[config.mk]
export PLATFORM = ihp-sg13g2
export DESIGN_NAME = synapse_row_tm_flat
export DESIGN_NICKNAME = d
export VERILOG_FILES = /design/src/rtl/row_pkg.sv /design/src/rtl/synapse_row_tm_if.sv /design/src/rtl/row_weight_mem.sv /design/src/rtl/synapse_row_tm.sv /design/src/flat_wrapper.sv
export SDC_FILE = /design/constraint.sdc
export NUM_CORES = 1
export LEC_CHECK = 0
export BUFFER_PORTS_ARGS = -buffer_cell sg13g2_buf_2
export CELL_PAD_IN_SITES_DETAIL_PLACEMENT = 0
export CELL_PAD_IN_SITES_GLOBAL_PLACEMENT = 1
export CORE_ASPECT_RATIO = 1.5
export CORE_MARGIN = 20
export CORE_UTILIZATION = 44
export DETAILED_ROUTE_END_ITERATION = 8
export HOLD_SLACK_MARGIN = 0.1
export PLACE_DENSITY = 0.84
export SETUP_SLACK_MARGIN = 0.3
export SYNTH_ARGS = -nofsm -noshare
export SYNTH_HDL_FRONTEND = slang
export SYNTH_SLANG_ARGS = --single-unit
[constraint.sdc]
create_clock -name clk -period 4.1 [get_ports clk]
set_clock_uncertainty 0.05 [all_clocks]
set_input_delay 0.615 -clock clk [delete_from_list [all_inputs] [get_ports clk]]
set_output_delay 0.615 -clock clk [all_outputs]
set_load 0.01 [all_outputs]
[src/rtl/row_pkg.sv]
`default_nettype none
// ============================================================================
// row_pkg : shared FSM state type and saturating / decay arithmetic helpers
// Rev 1.0
// ============================================================================
package row_pkg;

    typedef enum logic [1:0] {
        ST_IDLE  = 2'd0,
        ST_ACCUM = 2'd1,
        ST_DECAY = 2'd2,
        ST_STDP  = 2'd3
    } state_e;

    // Unsigned add clamped to 2^width-1; callers size-cast the result to width.
    function automatic logic [31:0] sat_add(input logic [31:0] a, input logic [31:0] b,
                                            input int width);
        logic [32:0] sum;
        logic [32:0] max;
        sum = {1'b0, a} + {1'b0, b};
        max = (33'd1 << width) - 33'd1;
        return (sum > max) ? max[31:0] : sum[31:0];
    endfunction

    function automatic logic [31:0] decay(input logic [31:0] x, input int shift);
        if (x < (32'd1 << shift))
            return 32'd0;
        return x - (x >> shift);
    endfunction

endpackage
`default_nettype wire

[src/rtl/synapse_row_tm_if.sv]
`default_nettype none
// ============================================================================
// synapse_row_tm_if : row spike request handshake (valid/ready + slot address)
// Rev 1.0
// ============================================================================
interface synapse_row_tm_if #(
    parameter int SYN_PER_COL = 2
);
    localparam int SA_W = (SYN_PER_COL > 1) ? $clog2(SYN_PER_COL) : 1;

    logic            spike_valid;
    logic [SA_W-1:0] spike_addr;
    logic            spike_ready;

    modport master (output spike_valid, output spike_addr, input spike_ready);
    modport slave  (input spike_valid, input spike_addr, output spike_ready);
endinterface
`default_nettype wire

[src/rtl/row_weight_mem.sv]
`default_nettype none
// ============================================================================
// row_weight_mem : NUM_COLS x SYN_PER_COL weight registers, one FSM read port,
//                  one FSM write port and a config write port that wins ties
// Rev 1.0
// ============================================================================
module row_weight_mem #(
    parameter int NUM_COLS    = 4,
    parameter int SYN_PER_COL = 2,
    parameter int W_WIDTH     = 8,
    parameter int CW          = 2,
    parameter int SW          = 1
) (
    input  logic               clk,
    input  logic               reset,
    input  logic [CW-1:0]      rd_col_i,
    input  logic [SW-1:0]      rd_syn_i,
    output logic [W_WIDTH-1:0] rd_data_o,
    input  logic               wr_en_i,
    input  logic [CW-1:0]      wr_col_i,
    input  logic [SW-1:0]      wr_syn_i,
    input  logic [W_WIDTH-1:0] wr_data_i,
    input  logic               cfg_we_i,
    input  logic [CW-1:0]      cfg_col_i,
    input  logic [SW-1:0]      cfg_syn_i,
    input  logic [W_WIDTH-1:0] cfg_wdata_i
);

    logic [W_WIDTH-1:0] w_q [NUM_COLS][SYN_PER_COL];

    // Matching by loop means out-of-range addresses simply hit nothing.
    always_comb begin
        rd_data_o = '0;
        for (int c = 0; c < NUM_COLS; c++)
            for (int s = 0; s < SYN_PER_COL; s++)
                if (rd_col_i == CW'(c) && rd_syn_i == SW'(s))
                    rd_data_o = w_q[c][s];
    end

    always_ff @(posedge clk or posedge reset) begin
        if (reset) begin
            for (int c = 0; c < NUM_COLS; c++)
                for (int s = 0; s < SYN_PER_COL; s++)
                    w_q[c][s] <= '0;
        end else begin
            for (int c = 0; c < NUM_COLS; c++)
                for (int s = 0; s < SYN_PER_COL; s++)
                    if (cfg_we_i && cfg_col_i == CW'(c) && cfg_syn_i == SW'(s))
                        w_q[c][s] <= cfg_wdata_i;
                    else if (wr_en_i && wr_col_i == CW'(c) && wr_syn_i == SW'(s))
                        w_q[c][s] <= wr_data_i;
        end
    end

endmodule
`default_nettype wire

[src/rtl/synapse_row_tm.sv]
`default_nettype none
// ============================================================================
// synapse_row_tm : time-multiplexed synapse row - spike accumulation, decay on
//                  time steps and STDP potentiation, one column per cycle
// Rev 1.0
// ============================================================================
module synapse_row_tm
    import row_pkg::*;
#(
    parameter int NUM_COLS    = 4,
    parameter int SYN_PER_COL = 2,
    parameter int W_WIDTH     = 8,
    parameter int CUR_WIDTH   = 16,
    parameter int TRACE_WIDTH = 8,
    parameter int DECAY_SHIFT = 3,
    localparam int CW = (NUM_COLS > 1) ? $clog2(NUM_COLS) : 1,
    localparam int SW = (SYN_PER_COL > 1) ? $clog2(SYN_PER_COL) : 1
) (
    input  logic                          clk,
    input  logic                          reset,
    synapse_row_tm_if.slave               spk,
    input  logic [NUM_COLS-1:0]           post_spike,
    input  logic                          step,
    input  logic                          stdp_en,
    input  logic [W_WIDTH-1:0]            stdp_amplitude,
    input  logic                          cfg_we,
    input  logic [CW-1:0]                 cfg_col,
    input  logic [SW-1:0]                 cfg_syn,
    input  logic [W_WIDTH-1:0]            cfg_wdata,
    output logic [NUM_COLS*CUR_WIDTH-1:0] current_out,
    output logic                          busy
);

    state_e                 state_q;
    logic [CW-1:0]          col_q;
    logic [SW-1:0]          syn_q;
    logic [SW-1:0]          addr_q;
    logic                   addr_ok_q;
    logic                   busy_q;
    logic                   step_pend_q;
    logic [NUM_COLS-1:0]    post_pend_q;
    logic [CUR_WIDTH-1:0]   cur_q   [NUM_COLS];
    logic [TRACE_WIDTH-1:0] trace_q [SYN_PER_COL];

    logic                   w_ready;
    logic                   w_last_col;
    logic                   w_last_syn;
    logic                   w_addr_ok;
    logic                   w_step_clr;
    logic [NUM_COLS-1:0]    w_post_clr;
    logic [SW-1:0]          w_rd_syn;
    logic [W_WIDTH-1:0]     w_rd_data;
    logic [W_WIDTH-1:0]     w_dw;
    logic [W_WIDTH-1:0]     w_w_new;
    logic                   w_fsm_we;
    logic [CUR_WIDTH-1:0]   w_cur_sel;
    logic [CUR_WIDTH-1:0]   w_cur_sum;
    logic [CUR_WIDTH-1:0]   w_cur_dec;
    logic [TRACE_WIDTH-1:0] w_trace_sel;
    logic [TRACE_WIDTH-1:0] w_trace_dec [SYN_PER_COL];

    assign w_ready         = (state_q == ST_IDLE) && !step_pend_q && (post_pend_q == '0);
    assign spk.spike_ready = w_ready;
    assign busy            = busy_q;
    assign w_last_col      = (col_q == CW'(NUM_COLS - 1));
    assign w_last_syn      = (syn_q == SW'(SYN_PER_COL - 1));
    assign w_addr_ok       = (32'(spk.spike_addr) < SYN_PER_COL);
    assign w_step_clr      = (state_q == ST_IDLE) && step_pend_q;
    assign w_rd_syn        = (state_q == ST_ACCUM) ? addr_q : syn_q;

    always_comb begin
        w_cur_sel   = '0;
        w_trace_sel = '0;
        w_post_clr  = '0;
        for (int c = 0; c < NUM_COLS; c++) begin
            if (col_q == CW'(c)) begin
                w_cur_sel     = cur_q[c];
                w_post_clr[c] = (state_q == ST_STDP) && w_last_syn;
            end
        end
        for (int s = 0; s < SYN_PER_COL; s++) begin
            if (syn_q == SW'(s))
                w_trace_sel = trace_q[s];
            w_trace_dec[s] = TRACE_WIDTH'(decay(32'(trace_q[s]), DECAY_SHIFT));
        end
    end

    assign w_cur_sum = CUR_WIDTH'(sat_add(32'(w_cur_sel), 32'(w_rd_data), CUR_WIDTH));
    assign w_cur_dec = CUR_WIDTH'(decay(32'(w_cur_sel), DECAY_SHIFT));
    assign w_dw      = W_WIDTH'(({{W_WIDTH{1'b0}}, w_trace_sel} *
                                 {{TRACE_WIDTH{1'b0}}, stdp_amplitude}) >> TRACE_WIDTH);
    assign w_w_new   = W_WIDTH'(sat_add(32'(w_rd_data), 32'(w_dw), W_WIDTH));
    assign w_fsm_we  = (state_q == ST_STDP) && post_pend_q[col_q];

    row_weight_mem #(
        .NUM_COLS    (NUM_COLS),
        .SYN_PER_COL (SYN_PER_COL),
        .W_WIDTH     (W_WIDTH),
        .CW          (CW),
        .SW          (SW)
    ) u_mem (
        .clk         (clk),
        .reset       (reset),
        .rd_col_i    (col_q),
        .rd_syn_i    (w_rd_syn),
        .rd_data_o   (w_rd_data),
        .wr_en_i     (w_fsm_we),
        .wr_col_i    (col_q),
        .wr_syn_i    (syn_q),
        .wr_data_i   (w_w_new),
        .cfg_we_i    (cfg_we),
        .cfg_col_i   (cfg_col),
        .cfg_syn_i   (cfg_syn),
        .cfg_wdata_i (cfg_wdata)
    );

    // New events win over a same-cycle clear so no pulse is ever lost.
    always_ff @(posedge clk or posedge reset) begin
        if (reset) begin
            step_pend_q <= 1'b0;
            post_pend_q <= '0;
        end else begin
            step_pend_q <= step | (step_pend_q & ~w_step_clr);
            post_pend_q <= (post_spike & {NUM_COLS{stdp_en}}) | (post_pend_q & ~w_post_clr);
        end
    end

    always_ff @(posedge clk or posedge reset) begin
        if (reset) begin
            state_q   <= ST_IDLE;
            col_q     <= '0;
            syn_q     <= '0;
            addr_q    <= '0;
            addr_ok_q <= 1'b0;
            busy_q    <= 1'b0;
            for (int c = 0; c < NUM_COLS; c++)
                cur_q[c] <= '0;
            for (int s = 0; s < SYN_PER_COL; s++)
                trace_q[s] <= '0;
        end else begin
            case (state_q)
                ST_IDLE: begin
                    col_q <= '0;
                    syn_q <= '0;
                    if (step_pend_q) begin
                        state_q <= ST_DECAY;
                        busy_q  <= 1'b1;
                    end else if (post_pend_q != '0) begin
                        state_q <= ST_STDP;
                        busy_q  <= 1'b1;
                    end else if (spk.spike_valid) begin
                        state_q   <= ST_ACCUM;
                        busy_q    <= 1'b1;
                        addr_q    <= spk.spike_addr;
                        addr_ok_q <= w_addr_ok;
                        for (int s = 0; s < SYN_PER_COL; s++)
                            if (spk.spike_addr == SW'(s))
                                trace_q[s] <= '1;
                    end
                end
                ST_ACCUM: begin
                    if (addr_ok_q)
                        cur_q[col_q] <= w_cur_sum;
                    col_q <= col_q + CW'(1);
                    if (w_last_col) begin
                        state_q <= ST_IDLE;
                        busy_q  <= 1'b0;
                    end
                end
                ST_DECAY: begin
                    cur_q[col_q] <= w_cur_dec;
                    if (col_q == '0)
                        for (int s = 0; s < SYN_PER_COL; s++)
                            trace_q[s] <= w_trace_dec[s];
                    col_q <= col_q + CW'(1);
                    if (w_last_col) begin
                        state_q <= ST_IDLE;
                        busy_q  <= 1'b0;
                    end
                end
                ST_STDP: begin
                    syn_q <= syn_q + SW'(1);
                    if (w_last_syn) begin
                        syn_q <= '0;
                        col_q <= col_q + CW'(1);
                        if (w_last_col) begin
                            state_q <= ST_IDLE;
                            busy_q  <= 1'b0;
                        end
                    end
                end
                default: begin
                    state_q <= ST_IDLE;
                    busy_q  <= 1'b0;
                end
            endcase
        end
    end

    for (genvar c = 0; c < NUM_COLS; c++) begin : g_cur_out
        assign current_out[c*CUR_WIDTH +: CUR_WIDTH] = cur_q[c];
    end

endmodule
`default_nettype wire

[src/flat_wrapper.sv]
// flat-port wrapper written by rule: the top's interface ports become plain ports
module synapse_row_tm_flat import row_pkg::*;
#(
    parameter int NUM_COLS    = 4,
    parameter int SYN_PER_COL = 2,
    parameter int W_WIDTH     = 8,
    parameter int CUR_WIDTH   = 16,
    parameter int TRACE_WIDTH = 8,
    parameter int DECAY_SHIFT = 3,
    localparam int CW = (NUM_COLS > 1) ? $clog2(NUM_COLS) : 1,
    localparam int SW = (SYN_PER_COL > 1) ? $clog2(SYN_PER_COL) : 1
)
  (clk, reset, post_spike, step, stdp_en, stdp_amplitude, cfg_we, cfg_col, cfg_syn, cfg_wdata, current_out, busy, spk_spike_valid, spk_spike_addr, spk_spike_ready);
  synapse_row_tm_if #(.SYN_PER_COL(SYN_PER_COL)) spk_i ();
  input  logic clk;
  input  logic reset;
  input  logic [NUM_COLS-1:0] post_spike;
  input  logic step;
  input  logic stdp_en;
  input  logic [W_WIDTH-1:0] stdp_amplitude;
  input  logic cfg_we;
  input  logic [CW-1:0] cfg_col;
  input  logic [SW-1:0] cfg_syn;
  input  logic [W_WIDTH-1:0] cfg_wdata;
  output logic [NUM_COLS*CUR_WIDTH-1:0] current_out;
  output logic busy;
  input wire logic [$bits(spk_i.spike_valid)-1:0] spk_spike_valid;
  input wire logic [$bits(spk_i.spike_addr)-1:0] spk_spike_addr;
  output wire logic [$bits(spk_i.spike_ready)-1:0] spk_spike_ready;
  assign spk_i.spike_valid = spk_spike_valid;
  assign spk_i.spike_addr = spk_spike_addr;
  assign spk_spike_ready = spk_i.spike_ready;
  synapse_row_tm #(.NUM_COLS(NUM_COLS), .SYN_PER_COL(SYN_PER_COL), .W_WIDTH(W_WIDTH), .CUR_WIDTH(CUR_WIDTH), .TRACE_WIDTH(TRACE_WIDTH), .DECAY_SHIFT(DECAY_SHIFT)) u_core (.clk(clk), .reset(reset), .spk(spk_i), .post_spike(post_spike), .step(step), .stdp_en(stdp_en), .stdp_amplitude(stdp_amplitude), .cfg_we(cfg_we), .cfg_col(cfg_col), .cfg_syn(cfg_syn), .cfg_wdata(cfg_wdata), .current_out(current_out), .busy(busy));
endmodule
==> impl_results.md, run 1 <==
- Run status: finished, violations left
- Failing checks: max-fanout violations
- First-pass GRT wire length: 80760 um
- Drt pass-1 iters: 5
- Most frequent CP cell: buf_2
- Mapped Cells: 1646
- Routed Antenna Nets: 0
- Max-slew violations: 0
- WP data arrival: 4.24 ns
- Worst-path fanout max: 8
- Worst Setup Start Kind: register
- Antenna violations before repair: 0
- Vias in the first global route: 11793
- Mean post-synth cell area: 14.06 um^2
- TAP cells: 0
- Synth top cells by count: nand2_1, o21ai_1, dfrbpq_1, buf_1, nor2_1
- Buf/Inv on CP: 21
- GR Overflow Total: 0
- FF+latch count, synth: 157
- Crit end category: register
- Synth area leader: dfrbpq_1
- Wirelength, routed: 53820 um
- Gr busiest metal: Metal2
- H-tree levels: 5
- Core area: 51520 um^2
- Buffers on Ports: 95
- Tcrit/Tclk final: 98.46%
- Post-cts hold buffer count: 0
- Dpl cells: 1701
- Slew HR: 73.24%
- Share of layout cells above drive strength 1: 16.02%
- CTS tree: done
- Final GP Congestion: 0.5243
- Initial DRC Count: 914
- Final-report hold violation count: 0
- CTS Sinks: 157
- Post-synthesis sequential area ratio: 33.25%
- Grt Metal4 use: 0.2040%
- Slowest-stage cell, CP: o21ai_1
- Final WS setup: 0.06332 ns
- Metal3 GRT Util: 12.71%
- Register Area: 7697 um^2
- Area of the multi-input gates: 13150 um^2
- Setup violations, final: 0
- Hold WC Path Type: register to register
- FILL cells: 2981
- Area delta synth->final: 13.29%
- Main synth FF type: dfrbpq_1
- Largest net degree at the start of global routing: 17
- Worst-Margin Slew: 0.6711 ns
- Fmax: 247.7 MHz
- DP HPWL: 39850 um
- Synth Warn #: 1
- Root Driver: buf_8
- # DRC: 0
- Antenna diodes: 0
- Die width: 227.2 um
- Count leader, synth: nand2_1
- Die Span Y: 320.8 um
- Max-fanout violation count: 1
- I/O Pins: 96
- Post-route insts no fill: 1854
- Critical path's top delay family: buffers and inverters
- Nets@finish: 1883
- Clock latency on the worst-skew pair: 0.38 ns
- FP Rows: 73
- Final worst path period need: 4.037 ns
- CP required: 4.30 ns
- Syn nets: 1676
- Crit path kind: register to register
- Max Root-Sink Buffers: 3
- Initial core utilization: 44.90%
- Placement Setup Slack: -0.1045 ns
- Total track usage: 9.417%
- Clock-pin slew on the worst setup and hold paths: 0.03 ns
- Cell area after synthesis: 23140 um^2
- Wire per inst: 29.03 um
- Post-synth top area share: 33.25%
- Max cap viols: 0
- Metal2 usage: 26.26%
- DIE AREA: 72900 um^2
- Main area contributors after synthesis: dfrbpq_1, o21ai_1, nand2_1, xnor2_1, a22oi_1
- CP peak stage delay: 0.22 ns
- Vias per std cell: 6.875
- RSZ-0062 raised after global routing: yes
- Vias: 12747
- Num CTS Buffers: 49
- Cell variety after synth: 41
- Reg-to-reg setup timing slack: 0.06 ns
-- cells in the final DEF (no fill, tap or decap), drive strengths merged --
cell / n
mux2: 37
nor4: 10
a22oi: 86
nor2b: 42
or3: 12
or2: 12
buf: 410
xor2: 21
xnor2: 82
a221oi: 40
nor3: 36
nor2: 107
nand3: 44
mux4: 24
nand4: 21
nand2b: 84
and4: 3
dfrbpq: 157
or4: 6
inv: 65
and2: 35
o21ai: 176
nand2: 189
a21o: 27
nand3b: 2
a21oi: 117
and3: 9
-- registers in the layout, indices dropped and copies added (netlist names) --
name and count:
u_core.addr_ok_q 1, u_core.addr_q 1, u_core.busy 1, u_core.col_q 2
u_core.current_out 64, u_core.post_pend_q 4, u_core.state_q 2, u_core.step_pend_q 1
u_core.syn_q 1, u_core.trace_q 16, u_core.u_mem.w_q 64
-- routing by layer --
| metal | routed length (um) | vias up | part of all wire [%] |
|---|---|---|---|
| Metal1 | - | 6232 | - |
| Metal2 | 29600 | 5953 | 55 |
| Metal3 | 20340 | 560 | 38 |
| Metal4 | 3875 | 2 | 7.2 |
| Metal5 | 0 | - | 0 |
-- path summary, 6_finish.rpt --
| path | startpoint | depth (start not counted) | endpoint |
|---|---|---|---|
| setup / recovery | u_core.syn_q$_DFFE_PP0P_ | 37 | u_core.u_mem.w_q[2]$_DFFE_PP0P_ |
| hold / removal | u_core.addr_ok_q$_DFFE_PP0P_ | 1 | u_core.addr_ok_q$_DFFE_PP0P_ |
| setup reg to reg | u_core.syn_q$_DFFE_PP0P_ | 37 | u_core.u_mem.w_q[2]$_DFFE_PP0P_ |
| hold reg to reg | u_core.addr_ok_q$_DFFE_PP0P_ | 1 | u_core.addr_ok_q$_DFFE_PP0P_ |
| max in group asynchronous | reset | 6 | u_core.u_mem.w_q[54]$_DFFE_PP0P_ |
| min in group asynchronous | reset | 2 | u_core.u_mem.w_q[1]$_DFFE_PP0P_ |
-- stage by stage --
step           setup TNS, ns  hold slack (ns)  cell area, um^2  util, %
6_report                   0           0.2324            26210    50.87
5_1_grt               -7.390           0.2536            26210    50.87
4_1_cts                    0           0.2378            25440    49.37
3_5_place_dp         -0.6473           0.2257            23120    44.88
3_3_place_gp        -0.02226           0.2259            23120    44.88
2_1_floorplan              0           0.2126            23140        -
-- logic make-up after synthesis --
family / after synthesis / share of synthesized area (%)
DFF: 157 / 33.25
buffers and inverters: 267 / 10.76
xor gates and xnor gates: 103 / 6.463
and+or+nand+nor: 612 / 22.73
AOI/OAI and AO/OA: 446 / 19.93
muxes: 61 / 6.863
-- worst reg2reg max path, delay by kind of cell, from the launching register on --
family | cells | stage delay [ns]
AOI/OAI and AO/OA | 3 | 0.53
xor gates and xnor gates | 5 | 0.73
buffers and inverters | 21 | 1.64
DFF | 1 | 0.19
and+or+nand+nor | 8 | 0.76
-- cell type report --
cell class                      instances  share of cell area (%)
Clock buffer                           49                   5.739
Clock inverter                          3                 0.06230
Timing Repair Buffer                  361                   13.37
Multi-Input combinational cell       1222                   50.18
Sequential cell                       157                   29.36
Inverter                               62                   1.288
-- timing repair --
item                                    4_1_cts  5_1_grt
pin swaps                                    54       48
gates resized for setup                      45       71
setup buffers                                67       34
endpoints found under the setup margin      109      128
cloned                                        0        0
Power of run 1 is left out: the tool's default activity adds up to more than one toggle a clock period on the data nets, which glitch-free logic cannot reach.
==> run 2: changes to the inputs <==
Clock period 4.1 ns to 3.61 ns, I/O delays scaled along.
==> impl_results.md, run 2 (synthesis gave the netlist of run 1 again) <==
- Slew HR: 75.74% (was 73.24%)
- Max-fanout violation count: 1 (unchanged)
- Commonest non-fill, non-tap cell in the layout: buf_1 (unchanged)
- Buffers on Ports: 95 (unchanged)
- Final GP Congestion: 0.5345 (was 0.5243)
- Hold WC Path Type: register to register (unchanged)
- Vias: 13334 (was 12747)
- RSZ-0062 raised after global routing: yes (unchanged)
- Most frequent CP cell: buf_1 (was buf_2)
- Setup Total Neg Slack: -19.60 ns (was 0 ns)
- Clock-pin slew on the worst setup and hold paths: 0.03 ns (about the same)
- Total track usage: 9.755% (was 9.417%)
- CTS Sinks: 157 (unchanged)
- Crit end category: register (unchanged)
- Wirelength, routed: 55510 um (was 53820 um)
- Failing checks: max-fanout violations, negative setup slack (was max-fanout violations)
- FP Rows: 73 (unchanged)
- Clock latency on the worst-skew pair: 0.38 ns (about the same)
- Post-route insts no fill: 2022 (was 1854)
- Nets@finish: 2051 (was 1883)
- TAP cells: 0 (unchanged)
- Most frequent cells in the layout: buf_1, nand2_1, o21ai_1 (unchanged)
- Final-report hold violation count: 0 (unchanged)
- Final worst path period need: 3.972 ns (was 4.037 ns)
- CTS tree: done (unchanged)
- Worst-Margin Slew: 0.6083 ns (was 0.6711 ns)
- Die Span Y: 320.8 um (unchanged)
- Die width: 227.2 um (unchanged)
- Wire per inst: 27.45 um (was 29.03 um)
- Max cap viols: 0 (unchanged)
- GR Overflow Total: 0 (unchanged)
- Run status: finished, violations left (unchanged)
- Vias in the first global route: 12360 (was 11793)
- Tcrit/Tclk final: 110.0% (was 98.46%)
- Core area: 51520 um^2 (unchanged)
- Drt pass-1 iters: 5 (unchanged)
- Largest net degree at the start of global routing: 17 (unchanged)
- Setup violations, final: 64 (was 0)
- # DRC: 0 (unchanged)
- Antenna violations before repair: 0 (unchanged)
- Num CTS Buffers: 49 (unchanged)
- Share of layout cells above drive strength 1: 16.12% (was 16.02%)
- DIE AREA: 72900 um^2 (unchanged)
- Fmax: 251.8 MHz (was 247.7 MHz)
- Slowest-stage cell, CP: dfrbpq_2 (was o21ai_1)
- DP HPWL: 42090 um (was 39850 um)
- Root Driver: buf_8 (unchanged)
- Worst Setup Start Kind: register (unchanged)
- Initial DRC Count: 1018 (was 914)
- Routed Antenna Nets: 0 (unchanged)
- First-pass GRT wire length: 83870 um (was 80760 um)
- Final WS setup: -0.3617 ns (was 0.06332 ns)
- Area delta synth->final: 19.42% (was 13.29%)
- Crit path kind: register to register (unchanged)
- Worst-path fanout max: 8 (unchanged)
- Vias per std cell: 6.594 (was 6.875)
- I/O Pins: 96 (unchanged)
- Initial core utilization: 44.90% (unchanged)
- CP required: 3.81 ns (was 4.30 ns)
- CP peak stage delay: 0.22 ns (about the same)
- Dpl cells: 1874 (was 1701)
- Antenna diodes: 0 (unchanged)
- Max Root-Sink Buffers: 3 (unchanged)
- H-tree levels: 5 (unchanged)
- Max-slew violations: 0 (unchanged)
- WP data arrival: 4.17 ns (was 4.24 ns)
-- run 2: cell count changes in the layout (fill, tap and decap cells not counted), moves of 6 or more --
cell,change
nor2_1,-6
buf_1,+158
a21oi_1,-11
nor2_2,+6
a21oi_2,+11
buf_2,+7
-- run 2: timing repair --
action                     CTS  global route
setup buffers               60            36
gates resized for setup     20            98
setup endpoints to repair  128           128
hold buffers                 0             0
gates cloned                 0             0
pin swaps                   32            46
-- run 2: worst max-delay path, delay by kind of cell (launching register included) --
kind                      cells  cell delay, ns
buffers and inverters        14            1.38
AOI/OAI and AO/OA            10            1.09
and+or+nand+nor               7            0.74
DFF                           1            0.22
xor gates and xnor gates      1            0.18
muxes                         1            0.17
-- run 2: worst paths after layout --
check | endpoint | slack, ns | cells after the start | from
worst max-delay path | u_core.u_mem.w_q[51]$_DFFE_PP0P_ | -0.36 | 33 | u_core.syn_q$_DFFE_PP0P_
worst min-delay path | u_core.addr_ok_q$_DFFE_PP0P_ | 0.24 | 1 | u_core.addr_ok_q$_DFFE_PP0P_
worst max register to register | u_core.u_mem.w_q[51]$_DFFE_PP0P_ | -0.36 | 33 | u_core.syn_q$_DFFE_PP0P_
worst min register to register | u_core.addr_ok_q$_DFFE_PP0P_ | 0.24 | 1 | u_core.addr_ok_q$_DFFE_PP0P_
max in group asynchronous | u_core.u_mem.w_q[17]$_DFFE_PP0P_ | 2.29 | 5 | reset
min in group asynchronous | u_core.u_mem.w_q[31]$_DFFE_PP0P_ | 0.43 | 2 | reset
-- run 2: cell type report --
cell class	count	area [um^2]
flip-flops and latches	157	7697
fillers	2905	23900
repair buffers	529	4806
multi-input cells	1222	13270
inverters	62	339.3
clock buffers	49	1504
clock inverters	3	16.33
-- run 2: per-layer routing --
layer | vias up | routed length (um) | track usage (%)
Metal3 | 625 | 20530 | 12.88
Metal1 | 6568 | - | -
Metal2 | 6133 | 30340 | 26.88
Metal4 | 8 | 4595 | 0.9119
Metal5 | - | 35 | 0
-- run 2: per-stage QoR --
| stage | utilization [%] | hold slack, ns | setup slack (ns) | area, um^2 |
|---|---|---|---|---|
| after floorplan | - | 0.2126 | -0.01983 | 23190 |
| after global placement | 47.68 | 0.2260 | -0.3368 | 24570 |
| after detailed placement | 47.68 | 0.2270 | -0.4134 | 24570 |
| after CTS | 51.74 | 0.2328 | -0.1998 | 26660 |
| after global routing | 53.62 | 0.2317 | -0.6379 | 27630 |
| final | 53.62 | 0.2387 | -0.3617 | 27630 |
Power of run 2 is left out for the same reason.
==> run 3: changes to the inputs <==
--- a/config.mk
+++ b/config.mk
@@ -8,10 +8,10 @@
 export BUFFER_PORTS_ARGS = -buffer_cell sg13g2_buf_2
-export CELL_PAD_IN_SITES_DETAIL_PLACEMENT = 0
-export CELL_PAD_IN_SITES_GLOBAL_PLACEMENT = 1
+export CELL_PAD_IN_SITES_DETAIL_PLACEMENT = 2
+export CELL_PAD_IN_SITES_GLOBAL_PLACEMENT = 2
 export CORE_ASPECT_RATIO = 1.5
 export CORE_MARGIN = 20
-export CORE_UTILIZATION = 44
+export CORE_UTILIZATION = 36
 export DETAILED_ROUTE_END_ITERATION = 8
 export HOLD_SLACK_MARGIN = 0.1
-export PLACE_DENSITY = 0.84
+export PLACE_DENSITY = 0.83
 export SETUP_SLACK_MARGIN = 0.3
--- a/constraint.sdc
+++ b/constraint.sdc
@@ -4,2 +4,2 @@
 set_output_delay 0.5415 -clock clk [all_outputs]
-set_load 0.01 [all_outputs]
+set_load 0.05 [all_outputs]
==> impl_results.md, run 3 (synthesis gave the netlist of run 1 again) <==
- Slew HR: 73.00% (was 75.74%)
- Worst-path fanout max: 8 (unchanged)
- H-tree levels: 5 (unchanged)
- WL Metal4: 11900 um (was 4595 um)
- CP peak stage delay: 0.24 ns (was 0.22 ns)
- Routed Metal2 length: 50340 um (was 30340 um)
- Fmax: 225.8 MHz (was 251.8 MHz)
- Nets@finish: 2108 (was 2051)
- Core area: 63200 um^2 (was 51520 um^2)
- Crit end category: register (unchanged)
- Layout Utilization: 45.14% (was 53.62%)
- GR Overflow Total: 0 (unchanged)
- CTS tree: done (unchanged)
- Routed Antenna Nets: 0 (unchanged)
- WP data arrival: 4.51 ns (was 4.17 ns)
- Clock-pin slew on the worst setup and hold paths: 0.02 ns (was 0.03 ns)
- TAP cells: 0 (unchanged)
- Drt pass-1 iters: 5 (unchanged)
- Largest net degree at the start of global routing: 17 (unchanged)
- FP Rows: 81 (was 73)
- Post-cts hold buffer count: 0 (unchanged)
- Wire per inst: 45.28 um (was 27.45 um)
- FILL cells: 4178 (was 2905)
- CP required: 3.69 ns (was 3.81 ns)
- Worst Setup Start Kind: register (unchanged)
- Metal3 routed WL: 31750 um (was 20530 um)
- Die Span Y: 350.5 um (was 320.8 um)
- Max Root-Sink Buffers: 3 (unchanged)
- Total track usage: 13.00% (was 9.755%)
- Root Driver: buf_16 (was buf_8)
- Vias in the first global route: 15135 (was 12360)
- Final-report hold violation count: 0 (unchanged)
- Setup violations, final: 99 (was 64)
- Final WS setup: -0.8191 ns (was -0.3617 ns)
- Most frequent cells in the layout: buf_1, nand2_1, o21ai_1 (unchanged)
- Most frequent CP cell: buf_1 (unchanged)
- Tcrit/Tclk final: 122.7% (was 110.0%)
- Final worst path period need: 4.429 ns (was 3.972 ns)
- CTS Sinks: 157 (unchanged)
- RSZ-0062 raised after global routing: yes (unchanged)
- # DRC: 0 (unchanged)
- First-pass GRT wire length: 126900 um (was 83870 um)
- Vias: 16056 (was 13334)
- Initial DRC Count: 1663 (was 1018)
- Slowest-stage cell, CP: a221oi_1 (was dfrbpq_2)
- Antenna diodes: 0 (unchanged)
- Num CTS Buffers: 49 (unchanged)
- Final GP Congestion: 0.5232 (was 0.5345)
- Share of layout cells above drive strength 1: 16.45% (was 16.12%)
- Run status: finished, violations left (unchanged)
- DIE AREA: 86560 um^2 (was 72900 um^2)
- Vias per std cell: 7.723 (was 6.594)
- Hold WC Path Type: register to register (unchanged)
- Max-fanout violation count: 1 (unchanged)
- Initial core utilization: 36.61% (was 44.90%)
- DP HPWL: 51660 um (was 42090 um)
- Area delta synth->final: 23.31% (was 19.42%)
- Clock latency on the worst-skew pair: 0.31 ns (was 0.38 ns)
- Wirelength, routed: 94130 um (was 55510 um)
- Buffers on Ports: 95 (unchanged)
- Max cap viols: 0 (unchanged)
- Max-slew violations: 0 (unchanged)
- Crit path kind: register to register (unchanged)
- Worst-Margin Slew: 0.6771 ns (was 0.6083 ns)
- Die width: 247.0 um (was 227.2 um)
- I/O Pins: 96 (unchanged)
- Failing checks: max-fanout violations, negative setup slack (unchanged)
- Commonest non-fill, non-tap cell in the layout: buf_1 (unchanged)
- Antenna violations before repair: 0 (unchanged)
run 3: cell count changes in the layout (fill, tap and decap cells not counted), sizes merged:
| cell | previous run | this run |
|---|---|---|
| buf | 578 | 635 |
run 3: critical path, delay by kind of cell, from the launching register on:
family	cells	cell delay, ns
AO/OA/AOI/OAI	8	1.07
XOR/XNOR	2	0.33
buffers and inverters	13	1.31
flip-flops	1	0.19
multiplexers	2	0.33
AND/OR/NAND/NOR	8	0.97
run 3: area by class of cell:
class	count	area [um^2]	share of cell area [%]
clock buffer	49	2223	7.791
clock inverter	3	16.33	0.05724
inverter	62	339.3	1.189
multi-input combinational	1222	13210	46.29
sequential	157	7695	26.97
timing repair buffer	586	5049	17.70
run 3: path summary, 6_finish.rpt:
kind                       slack, ns  depth (start not counted)                                  to                    startpoint
max                            -0.82                         33    u_core.u_mem.w_q[14]$_DFFE_PP0P_      u_core.syn_q$_DFFE_PP0P_
min                             0.26                          1        u_core.addr_ok_q$_DFFE_PP0P_  u_core.addr_ok_q$_DFFE_PP0P_
max reg2reg                    -0.82                         33    u_core.u_mem.w_q[14]$_DFFE_PP0P_      u_core.syn_q$_DFFE_PP0P_
min reg2reg                     0.26                          1        u_core.addr_ok_q$_DFFE_PP0P_  u_core.addr_ok_q$_DFFE_PP0P_
max in group asynchronous       2.01                          6  u_core.current_out[33]$_DFFE_PP0P_                         reset
min in group asynchronous       0.48                          2    u_core.u_mem.w_q[60]$_DFFE_PP0P_                         reset
run 3: stage by stage:
step | TNS, ns | area [um^2] | hold slack (ns) | cells | setup slack, ns
6_report | -53.13 | 28530 | 0.2593 | 2079 | -0.8191
5_1_grt | -75.09 | 28530 | 0.2828 | 2079 | -1.066
4_1_cts | -16.03 | 27970 | 0.2400 | 2035 | -0.3120
2_1_floorplan | -0.1586 | 23190 | 0.2126 | 1646 | -0.01983
3_3_place_gp | -19.49 | 24700 | 0.2235 | 1889 | -0.4291
3_5_place_dp | -38.99 | 24700 | 0.2443 | 1889 | -0.6926
run 3: what timing repair did:
| action | in CTS | in global routing |
|---|---|---|
| endpoints found under the setup margin | 128 | 128 |
| gates resized for setup | 60 | 55 |
| cloned | 0 | 0 |
| setup buffers | 94 | 44 |
| pin swaps | 67 | 70 |
run 3: per-layer routing:
metal	global-route usage (%)	part of all wire (%)
Metal4	2.765	13
Metal5	0	0.15
Metal3	14.94	34
Metal2	37.20	53
Power of run 3 is left out for the same reason.
